<file path="src/rtl/seq_alu_if.sv">
// seq_alu_if: request/response bundle for the sequential ALU.
//   master : drives start, A, B, ALUop, ALUbank, Cin; observes busy, done,
//            result, flags
//   slave  : the ALU side of the same signals
interface seq_alu_if #(
  parameter int WIDTH = 8
);
  logic             start;
  logic [WIDTH-1:0] A;
  logic [WIDTH-1:0] B;
  logic [2:0]       ALUop;
  logic             ALUbank;
  logic             Cin;
  logic             busy;
  logic             done;
  logic [WIDTH-1:0] result;
  logic [3:0]       flags;

  modport master (
    output start, A, B, ALUop, ALUbank, Cin,
    input  busy, done, result, flags
  );

  modport slave (
    input  start, A, B, ALUop, ALUbank, Cin,
    output busy, done, result, flags
  );
endinterface

</file>
<file path="src/rtl/seq_alu.sv">
// seq_alu: ALU with single-cycle ops (BCD add/sub, logic, add/sub, pass)
// and iterative shift-add multiply / restoring divide.
//   clk   : sole clock, rising edge
//   reset : asynchronous, active-high
//   bus   : seq_alu_if slave (start/operands in, busy/done/result/flags out)
// flags = {N, Z, V, C}. op = {ALUbank, ALUop}.
//
// state  | meaning
// S_IDLE | ready; accepts start
// S_MUL  | shift-add multiply, one step per cycle, then finish
// S_DIV  | restoring divide, one step per cycle, then finish
module seq_alu #(
  parameter int WIDTH = 8
) (
  input logic     clk,
  input logic     reset,
  seq_alu_if.slave bus
);

  localparam int DIGITS = WIDTH / 4;
  localparam int CW     = $clog2(WIDTH + 1);

  typedef enum logic [1:0] {S_IDLE, S_MUL, S_DIV} state_t;

  state_t state, state_nxt;

  logic [3:0]       op_in;
  logic             iter_in;
  logic             accept;
  logic             finish;
  logic [WIDTH-1:0] a_q, b_q, acc_hi, acc_lo, result_q;
  logic [3:0]       op_q, flags_q;
  logic             cin_q, pend, done_q;
  logic [CW-1:0]    count;

  assign op_in   = {bus.ALUbank, bus.ALUop};
  assign iter_in = (op_in[3:2] == 2'b11);

  always_ff @(posedge clk or posedge reset) begin
    if (reset) state <= S_IDLE;
    else       state <= state_nxt;
  end

  always_comb begin
    state_nxt = state;
    accept    = 1'b0;
    finish    = 1'b0;
    case (state)
      S_IDLE: begin
        accept = bus.start;
        if (bus.start && iter_in) state_nxt = op_in[1] ? S_DIV : S_MUL;
      end
      S_MUL, S_DIV: begin
        // count reaches zero after WIDTH steps; the next edge writes the result
        if (count == '0) begin
          finish    = 1'b1;
          state_nxt = S_IDLE;
        end
      end
      default: state_nxt = S_IDLE;
    endcase
  end

  // single-cycle datapath, evaluated from the operands captured at accept
  logic [WIDTH:0]      add_u, sub_u;
  logic [WIDTH-1:0]    bcd_add, bcd_sub, alu_res;
  logic                bcd_add_c, bcd_sub_c, alu_c, alu_v, alu_n;
  logic [4:0]          dsum;
  logic signed [5:0]   ddiff;
  logic [3:0]          alu_flags;

  always_comb begin
    add_u = {1'b0, a_q} + {1'b0, b_q} + {{WIDTH{1'b0}}, cin_q};
    sub_u = {1'b0, a_q} - {1'b0, b_q} - {{WIDTH{1'b0}}, cin_q};

    bcd_add   = '0;
    bcd_sub   = '0;
    bcd_add_c = cin_q;
    bcd_sub_c = cin_q;
    dsum      = '0;
    ddiff     = '0;
    for (int i = 0; i < DIGITS; i++) begin
      dsum = {1'b0, a_q[4*i +: 4]} + {1'b0, b_q[4*i +: 4]} + {4'b0000, bcd_add_c};
      if (dsum > 5'd9) begin
        dsum      = dsum - 5'd10;
        bcd_add_c = 1'b1;
      end else begin
        bcd_add_c = 1'b0;
      end
      bcd_add[4*i +: 4] = dsum[3:0];

      ddiff = $signed({2'b00, a_q[4*i +: 4]}) - $signed({2'b00, b_q[4*i +: 4]})
              - $signed({5'b00000, bcd_sub_c});
      if (ddiff < 6'sd0) begin
        ddiff     = ddiff + 6'sd10;
        bcd_sub_c = 1'b1;
      end else begin
        bcd_sub_c = 1'b0;
      end
      bcd_sub[4*i +: 4] = ddiff[3:0];
    end

    alu_res = '0;
    alu_c   = 1'b0;
    alu_v   = 1'b0;
    case (op_q)
      4'h0: begin alu_res = bcd_add; alu_c = bcd_add_c; end
      4'h1: begin alu_res = bcd_sub; alu_c = bcd_sub_c; end
      4'h2: alu_res = a_q & b_q;
      4'h3: alu_res = a_q | b_q;
      4'h4: alu_res = a_q ^ b_q;
      4'h5: begin
        alu_res = a_q + WIDTH'(1);
        alu_c   = &a_q;
        alu_v   = (a_q == {1'b0, {(WIDTH-1){1'b1}}});
      end
      4'h8: begin
        alu_res = add_u[WIDTH-1:0];
        alu_c   = add_u[WIDTH];
        alu_v   = (a_q[WIDTH-1] == b_q[WIDTH-1]) && (add_u[WIDTH-1] != a_q[WIDTH-1]);
      end
      4'h9: begin
        // bit WIDTH of the extended difference is the borrow
        alu_res = sub_u[WIDTH-1:0];
        alu_c   = sub_u[WIDTH];
        alu_v   = (a_q[WIDTH-1] != b_q[WIDTH-1]) && (sub_u[WIDTH-1] != a_q[WIDTH-1]);
      end
      4'hA: alu_res = a_q;
      4'hB: alu_res = b_q;
      default: alu_res = '0;
    endcase

    alu_n     = (op_q[3:1] == 3'b000) ? 1'b0 : alu_res[WIDTH-1];
    alu_flags = {alu_n, (alu_res == '0), alu_v, alu_c};
    if (op_q == 4'h6) alu_flags = b_q[3:0];
  end

  // iterative datapath: {acc_hi, acc_lo} is the product register for MUL
  // (multiplier in acc_lo) and {remainder, quotient} for DIV
  logic [WIDTH:0]   mul_sum, div_sh;
  logic [WIDTH-1:0] div_sub, iter_res;
  logic             div_ge, iter_v;

  assign mul_sum  = {1'b0, acc_hi} + (acc_lo[0] ? {1'b0, a_q} : '0);
  assign div_sh   = {acc_hi, acc_lo[WIDTH-1]};
  assign div_ge   = (div_sh >= {1'b0, b_q});
  assign div_sub  = div_sh[WIDTH-1:0] - b_q;
  assign iter_res = op_q[0] ? acc_hi : acc_lo;
  assign iter_v   = op_q[1] && (b_q == '0);

  always_ff @(posedge clk or posedge reset) begin
    if (reset) begin
      a_q      <= '0;
      b_q      <= '0;
      op_q     <= '0;
      cin_q    <= 1'b0;
      pend     <= 1'b0;
      acc_hi   <= '0;
      acc_lo   <= '0;
      count    <= '0;
      result_q <= '0;
      flags_q  <= '0;
      done_q   <= 1'b0;
    end else begin
      done_q <= 1'b0;
      pend   <= accept && !iter_in;
      if (accept) begin
        a_q   <= bus.A;
        b_q   <= bus.B;
        op_q  <= op_in;
        cin_q <= bus.Cin;
        if (iter_in) begin
          acc_hi <= '0;
          acc_lo <= op_in[1] ? bus.A : bus.B;
          count  <= CW'(WIDTH);
        end
      end
      if (pend) begin
        result_q <= alu_res;
        flags_q  <= alu_flags;
        done_q   <= 1'b1;
      end
      if (state == S_MUL && count != '0) begin
        acc_hi <= mul_sum[WIDTH:1];
        acc_lo <= {mul_sum[0], acc_lo[WIDTH-1:1]};
        count  <= count - CW'(1);
      end
      if (state == S_DIV && count != '0) begin
        acc_hi <= div_ge ? div_sub : div_sh[WIDTH-1:0];
        acc_lo <= {acc_lo[WIDTH-2:0], div_ge};
        count  <= count - CW'(1);
      end
      if (finish) begin
        result_q <= iter_res;
        flags_q  <= {iter_res[WIDTH-1], (iter_res == '0), iter_v, 1'b0};
        done_q   <= 1'b1;
      end
    end
  end

  assign bus.busy   = (state != S_IDLE);
  assign bus.done   = done_q;
  assign bus.result = result_q;
  assign bus.flags  = flags_q;

endmodule

</file>
<file path="src/flat_wrapper.sv">
// flat-port wrapper written by rule: the top's interface ports become plain ports
module seq_alu_flat 
#(
  parameter int WIDTH = 8
)
  (clk, reset, bus_start, bus_A, bus_B, bus_ALUop, bus_ALUbank, bus_Cin, bus_busy, bus_done, bus_result, bus_flags);
  seq_alu_if #(.WIDTH(WIDTH)) bus_i ();
  input logic clk;
  input logic reset;
  input wire logic [$bits(bus_i.start)-1:0] bus_start;
  input wire logic [$bits(bus_i.A)-1:0] bus_A;
  input wire logic [$bits(bus_i.B)-1:0] bus_B;
  input wire logic [$bits(bus_i.ALUop)-1:0] bus_ALUop;
  input wire logic [$bits(bus_i.ALUbank)-1:0] bus_ALUbank;
  input wire logic [$bits(bus_i.Cin)-1:0] bus_Cin;
  output wire logic [$bits(bus_i.busy)-1:0] bus_busy;
  output wire logic [$bits(bus_i.done)-1:0] bus_done;
  output wire logic [$bits(bus_i.result)-1:0] bus_result;
  output wire logic [$bits(bus_i.flags)-1:0] bus_flags;
  assign bus_i.start = bus_start;
  assign bus_i.A = bus_A;
  assign bus_i.B = bus_B;
  assign bus_i.ALUop = bus_ALUop;
  assign bus_i.ALUbank = bus_ALUbank;
  assign bus_i.Cin = bus_Cin;
  assign bus_busy = bus_i.busy;
  assign bus_done = bus_i.done;
  assign bus_result = bus_i.result;
  assign bus_flags = bus_i.flags;
  seq_alu #(.WIDTH(WIDTH)) u_core (.clk(clk), .reset(reset), .bus(bus_i));
endmodule
</file>
<file path="config.mk">
export PLATFORM = asap7
export DESIGN_NAME = seq_alu_flat
export DESIGN_NICKNAME = d
export VERILOG_FILES = /design/src/rtl/seq_alu_if.sv /design/src/rtl/seq_alu.sv /design/src/flat_wrapper.sv
export SDC_FILE = /design/constraint.sdc
export NUM_CORES = 1
export LEC_CHECK = 0
export ABC_AREA = 1
export BUFFER_PORTS_ARGS = -buffer_cell BUFx2_ASAP7_75t_R
export CAP_MARGIN = 10
export CORE_MARGIN = 1
export CORE_UTILIZATION = 45
export CORNER = TC
export CTS_CLUSTER_SIZE = 12
export DETAILED_ROUTE_END_ITERATION = 10
export SYNTH_ARGS = -nofsm -noshare
export SYNTH_HDL_FRONTEND = slang
export SYNTH_SLANG_ARGS = --single-unit
</file>
<file path="constraint.sdc">
# times in ps, capacitances in fF
create_clock -name clk -period 800 [get_ports clk]
set_input_delay 120 -clock clk [delete_from_list [all_inputs] [get_ports clk]]
set_output_delay 120 -clock clk [all_outputs]
set_load 5 [all_outputs]
</file>
==> flow_summary_export.csv, run 1 <==
group,metric,value,unit
global_route,grt_overflow,0,
cts,ctsHtreeMaxLevel,3,
layout,nets,871,
cts,clk_latency,63,ps
worst_setup_path,rrSetupSlack,78,ps
timing,fin_tns_setup,0,ps
route,wl_m2,816,um
worst_setup_path,cp-end-kind,"flop",
logic_synthesis,synth_top_cell_by_area,"DFFASRHQNx1",
placement,dp_hpwl,1718,um
cts,hold_buffers,0,
min_path,hold_depth,1,
route,drcViolationCount,0,
route,wl_m3,1035,um
global_route,grt_first_pass_wirelength,3272,um
worst_setup_path,crit_top_cell,"AOI21x1",
worst_setup_path,crit_type,"reg -> reg",
timing,hold_viol,0,
logic_synthesis,synth_top_area_share,24.20,%
route,drt_first_pass_iters,4,
worst_setup_path,crit_path_max_incr_delay,109,ps
min_path,hold_class,"reg -> reg",
cts,clk_pin_slew,22,ps
floorplan,initial_utilization,46.19,%
logic_synthesis,syn-instance-count,746,
floorplan,rows,51,
timing,period_share,90.26,%
route,ant_nets,0,
logic_synthesis,avgSynthCellArea,0.1197,um^2
placement,port_buffers,37,
cts,cts_setup_buffers,0,
cts,cts.sinks,57,
cts,cts-root-buf,"BUFx4",
worst_setup_path,cp_cell_sequence,"FAx1 -> INVx1 -> FAx1 -> AOI21x1 -> INVx1 -> AOI21x1 -> INVx1 -> FAx1 -> FAx1 -> BUFx3 -> NOR2x1 -> INVx2 -> OAI21x1 -> AOI21x1 -> AOI21x1 -> NAND2x1 -> NAND2x1 -> AOI21x1 -> NAND3x1 -> AOI21x1",
global_route,grt_usage,9.933,%
worst_setup_path,cp-start-kind,"flop",
floorplan,die_area,258.8,um^2
cts,post_cts_resize_count,0,
logic_synthesis,synth_area,89.30,um^2
logic_synthesis,synthDistinctLibCells,40,
placement,placed_area,95.34,um^2
cts,cts_buffers,9,
route,drt_iter0_drc,147,
timing,skew,4.307,ps
timing,period_needed,722.1,ps
worst_setup_path,worst_r2r_path_depth,20,
worst_setup_path,crit_arrival,766,ps
route,wl,2064,um
worst_setup_path,worstPathRequired,844,ps
logic_synthesis,seq_area_frac_synth,24.20,%
cts,cts_buffer_depth,2,
timing,worst_pin_slew,220.3,ps
job,maxCapViolCount,0,
route,route.m4.wl,171,um
route,vias,6553,
logic_synthesis,yosysWarnings,1,
logic_synthesis,ys.flop_type,"DFFASRHQNx1",
cts,cts_tree,"built",
worst_setup_path,startpoint,"u_core.cin_q",
timing,slew-limit-headroom,31.15,%
global_route,grt_max_degree,58,
logic_synthesis,synthArstFlopShare,100.0,%
layout,drive_above_1_share,19.95,%
min_path,min_to,"u_core.bus.flags[0]",
logic_synthesis,synth_common_cells,"INVx1 (109), NOR2x1 (98), AO21x1 (69), NAND2x1 (65), DFFASRHQNx1 (57)",
floorplan,core_area,193.3,um^2
timing,fmax,1.385,GHz
route,via_per_inst,7.016,
timing,finalMaxSlewViolations,0,
placement,gp_congestion,0.5863,
logic_synthesis,yosys-top-cells-area,"DFFASRHQNx1 (24%), NOR2x1 (9.6%), AO21x1 (6.8%)",
layout,n_fill_cell,1071,
floorplan,num_io_pins,38,
layout,utilization,50.29,%
logic_synthesis,yosysMostFrequentCell,"INVx1",
timing,rsz0062_at_grt,"no",
worst_setup_path,cpMaxStageDelayCell,"FAx1",
worst_setup_path,rr_startpoint,"u_core.cin_q",
layout,finish.instance_area,97.23,um^2
route,wl_per_cell,2.210,um
global_route,grt_pass1_vias,6118,
layout,area_growth,8.882,%
worst_setup_path,r2r-end,"u_core.bus.flags[2]",
floorplan,die_y,16.09,um
worst_setup_path,path_max_fanout,4,
min_path,min-delay-start,"u_core.bus.flags[0]",
run_status,status,"finished clean",
logic_synthesis,ys_ff_latch,57,
layout,n_antenna_cell,0,
floorplan,die_w,16.09,um
timing,setup_violations,0,
through the flow:
stage,setup slack (ps),instances,hold WS (ps)
after floorplan,92.29,802,55.81
after global placement,98.53,918,58.44
after detailed placement,81.66,918,58.87
after CTS,79.54,934,58.44
after global routing,48.05,934,59.19
final,77.92,934,58.87
placed cells by master (no fill, tap or decap), types with 11 or more instances in the layout:
master       instances
NAND3x1             27
INVx1              108
AOI21x1             43
OR3x1               13
NAND2x1             65
DFFASRHQNx1         57
XOR2x2              14
AND3x1              19
BUFx2               37
FAx1                20
NOR2x1              98
AO21x1              69
OA21x2              18
TIEHIx1             57
AND2x2              37
OAI21x1             43
INVx2               11
per-layer routing:
layer,vias up,GRT usage [%],part of all wire (%)
M7,-,0,0
M6,0,0,0
M5,0,1.938,2.0
M4,35,2.485,8.3
M3,347,19.96,50
M2,3668,23.83,40
M1,2503,-,-
flip-flops by register name, summed over array words and instances (netlist names):
register / cells
u_core.bus.result: 8
u_core.count: 4
u_core.bus.flags: 4
u_core.acc_lo: 8
u_core.acc_hi: 8
u_core.cin_q: 1
u_core.pend: 1
u_core.state: 2
u_core.bus.done: 1
u_core.op_q: 4
u_core.b_q: 8
u_core.a_q: 8
logic make-up (layout without fill, tap and decap cells):
family                     Yosys count  count (layout)  share of synthesized area, %
AOI/OAI and AO/OA                  216             216                         27.00
xor gates and xnor gates            18              18                         3.249
adders and majority gates           21              21                         4.718
buffers and inverters              148             178                         8.931
DFF                                 57              57                         24.20
other                                1              57                       0.04898
and+or+nand+nor                    285             285                         31.85
final cells by class:
cell class / count / area, um^2 / area share, %
multi-input combinational: 540 / 59.68 / 61.37
clock inverter: 3 / 0.2479 / 0.2549
clock buffer: 13 / 1.648 / 1.694
tap: 102 / 2.974 / 3.059
tie: 57 / 2.493 / 2.564
timing repair buffer: 43 / 3.222 / 3.314
inverter: 119 / 5.365 / 5.518
sequential: 57 / 21.61 / 22.22
worst max-delay path by stage:
stage | end | slack, ps | cells after the start
6_report | u_core.bus.flags[2] | 78 | 20
5_1_grt | u_core.bus.flags[2] | 48 | 20
2_1_floorplan | u_core.bus.flags[2] | 92 | 19
3_3_place_gp | u_core.bus.flags[2] | 99 | 20
4_1_cts | u_core.bus.flags[2] | 80 | 20
3_5_place_dp | u_core.bus.flags[2] | 82 | 20
worst max-delay path, delay by kind of cell (launching register included):
family                   cells  cell delay (ps)
flip-flops                   1               82
buffers and inverters        5              115
adder cells (fa/ha/maj)      4              275
AND/OR/NAND/NOR              4               64
AO/OA/AOI/OAI                7              164
Power of run 1 is not shown: default switching activity piles up to over one toggle a cycle in this logic, so the estimate is an artifact.
==> run 2, diff against run 1 <==
Settings changed: CELL_PAD_IN_SITES_DETAIL_PLACEMENT set to 1, CELL_PAD_IN_SITES_GLOBAL_PLACEMENT set to 1, PLACE_DENSITY_LB_ADDON set to 0.1, REMOVE_ABC_BUFFERS set to 1.
==> flow_summary_export.csv, run 2 (same netlist as run 1, synthesis figures left out) <==
group,metric,value,unit
run_status,status,"finished clean",
floorplan,num_io_pins,38,
timing,finalMaxSlewViolations,0,
global_route,grt_max_degree,58,
cts,post_cts_resize_count,0,
route,wl_m2,897,um
timing,slew-limit-headroom,42.03,%
route,ant_nets,0,
worst_setup_path,worstPathRequired,843,ps
global_route,grt_overflow,0,
timing,period_needed,724.1,ps
global_route,grt_first_pass_wirelength,3483,um
floorplan,die_y,16.09,um
job,maxCapViolCount,0,
timing,rsz0062_at_grt,"no",
worst_setup_path,cp-start-kind,"flop",
cts,cts_buffers,9,
cts,clk_pin_slew,19,ps
timing,period_share,90.51,%
timing,skew,4.384,ps
layout,register_area,21.61,um^2
layout,final_cell_mix,"INVx1 (108), NOR2x1 (98), AO21x1 (69)",
layout,area_growth,8.474,%
layout,fin_cells,932,
worst_setup_path,crit_type,"reg -> reg",
placement,dp_slack,71.69,ps
layout,n_antenna_cell,0,
worst_setup_path,cp-end-kind,"flop",
cts,cts_buffer_depth,2,
route,wl_per_cell,2.395,um
route,wl,2232,um
route,drt_iter0_drc,110,
cts,cts_tree,"built",
layout,nets,872,
placement,gp_congestion,0.5776,
placement,port_buffers,37,
timing,fin_tns_setup,0,ps
timing,setup_violations,0,
floorplan,die_area,258.8,um^2
floorplan,core_area,193.3,um^2
worst_setup_path,path_max_fanout,4,
layout,multiInputGateArea,59.68,um^2
layout,n_fill_cell,1419,
worst_setup_path,crit_arrival,767,ps
floorplan,rows,51,
floorplan,initial_utilization,46.19,%
route,vias,6682,
route,wl_m3,1148,um
cts,hold_buffers,0,
route,route.m4.wl,161,um
global_route,grt_pass1_vias,6450,
floorplan,die_w,16.09,um
global_route,grt_usage,10.68,%
layout,drive_above_1_share,19.76,%
timing,setup_slack,75.89,ps
worst_setup_path,worst_r2r_path_depth,20,
min_path,hold_depth,1,
layout,mostFrequentLayoutCell,"INVx1",
timing,hold_viol,0,
route,via_per_inst,7.170,
cts,cts-root-buf,"BUFx4",
route,drcViolationCount,0,
min_path,hold_class,"reg -> reg",
timing,fmax,1.381,GHz
placement,dpl.cell_count,919,
timing,worst_pin_slew,185.5,ps
cts,clk_latency,63,ps
route,drt_first_pass_iters,4,
cts,cts.sinks,57,
placement,dp_hpwl,1866,um
cts,cts_setup_buffers,0,
cts,ctsHtreeMaxLevel,3,
==> run 2: changes by cell type in the layout (fill, tap and decap cells not counted), sizes merged <==
| cell | previous run | this run |
|---|---|---|
| BUF | 56 | 57 |
| INV | 122 | 119 |
==> run 2: path summary, 6_finish.rpt <==
kind | start | end | slack [ps]
worst max-delay path | u_core.cin_q | u_core.bus.flags[2] | 76
worst max register to register | u_core.cin_q | u_core.bus.flags[2] | 76
max in group asynchronous | reset | u_core.cin_q | 644
worst min register to register | u_core.bus.flags[0] | u_core.bus.flags[0] | 59
worst min-delay path | u_core.bus.flags[0] | u_core.bus.flags[0] | 59
min in group asynchronous | reset | u_core.acc_hi[6] | 103
==> run 2: layout make-up <==
type / instances / area share (%)
tie: 57 / 2.574
timing repair buffer: 44 / 3.417
tap: 102 / 3.070
sequential: 57 / 22.31
clock buffer: 13 / 1.490
multi-input combinational: 540 / 61.60
inverter: 119 / 5.539
==> run 2: metrics by stage <==
step	hold slack (ps)	instance area [um^2]	utilization [%]
after global placement	58.73	95.43	49.36
after floorplan	55.81	89.13	-
after CTS	59.02	96.87	50.11
after global routing	60.99	96.87	50.11
final	58.99	96.87	50.11
after detailed placement	59.40	95.43	49.36
==> run 2: critical path, cell delays in order, from the launching register on <==
cell and delay, ps:
DFFASRHQNx1 83, FAx1 43, INVx1 21, FAx1 110, AOI21x1 50, INVx1 27
AOI21x1 25, INVx1 19, FAx1 50, FAx1 73, BUFx3 33, NOR2x1 20
INVx2 15, OAI21x1 23, AOI21x1 22, AOI21x1 13, NAND2x1 18, NAND2x1 12
AOI21x1 20, NAND3x1 14, AOI21x1 13
==> run 2: per-layer routing <==
layer  up-vias  share of wire [%]  GRT usage [%]
M1        2502                  -              -
M4          23                7.2          2.440
M5           0                1.1          1.516
M7           -                  0              0
M2        3854                 40          25.51
M3         303                 51          22.16
M6           0                  0              0
Power of run 2 is left out for the same reason.
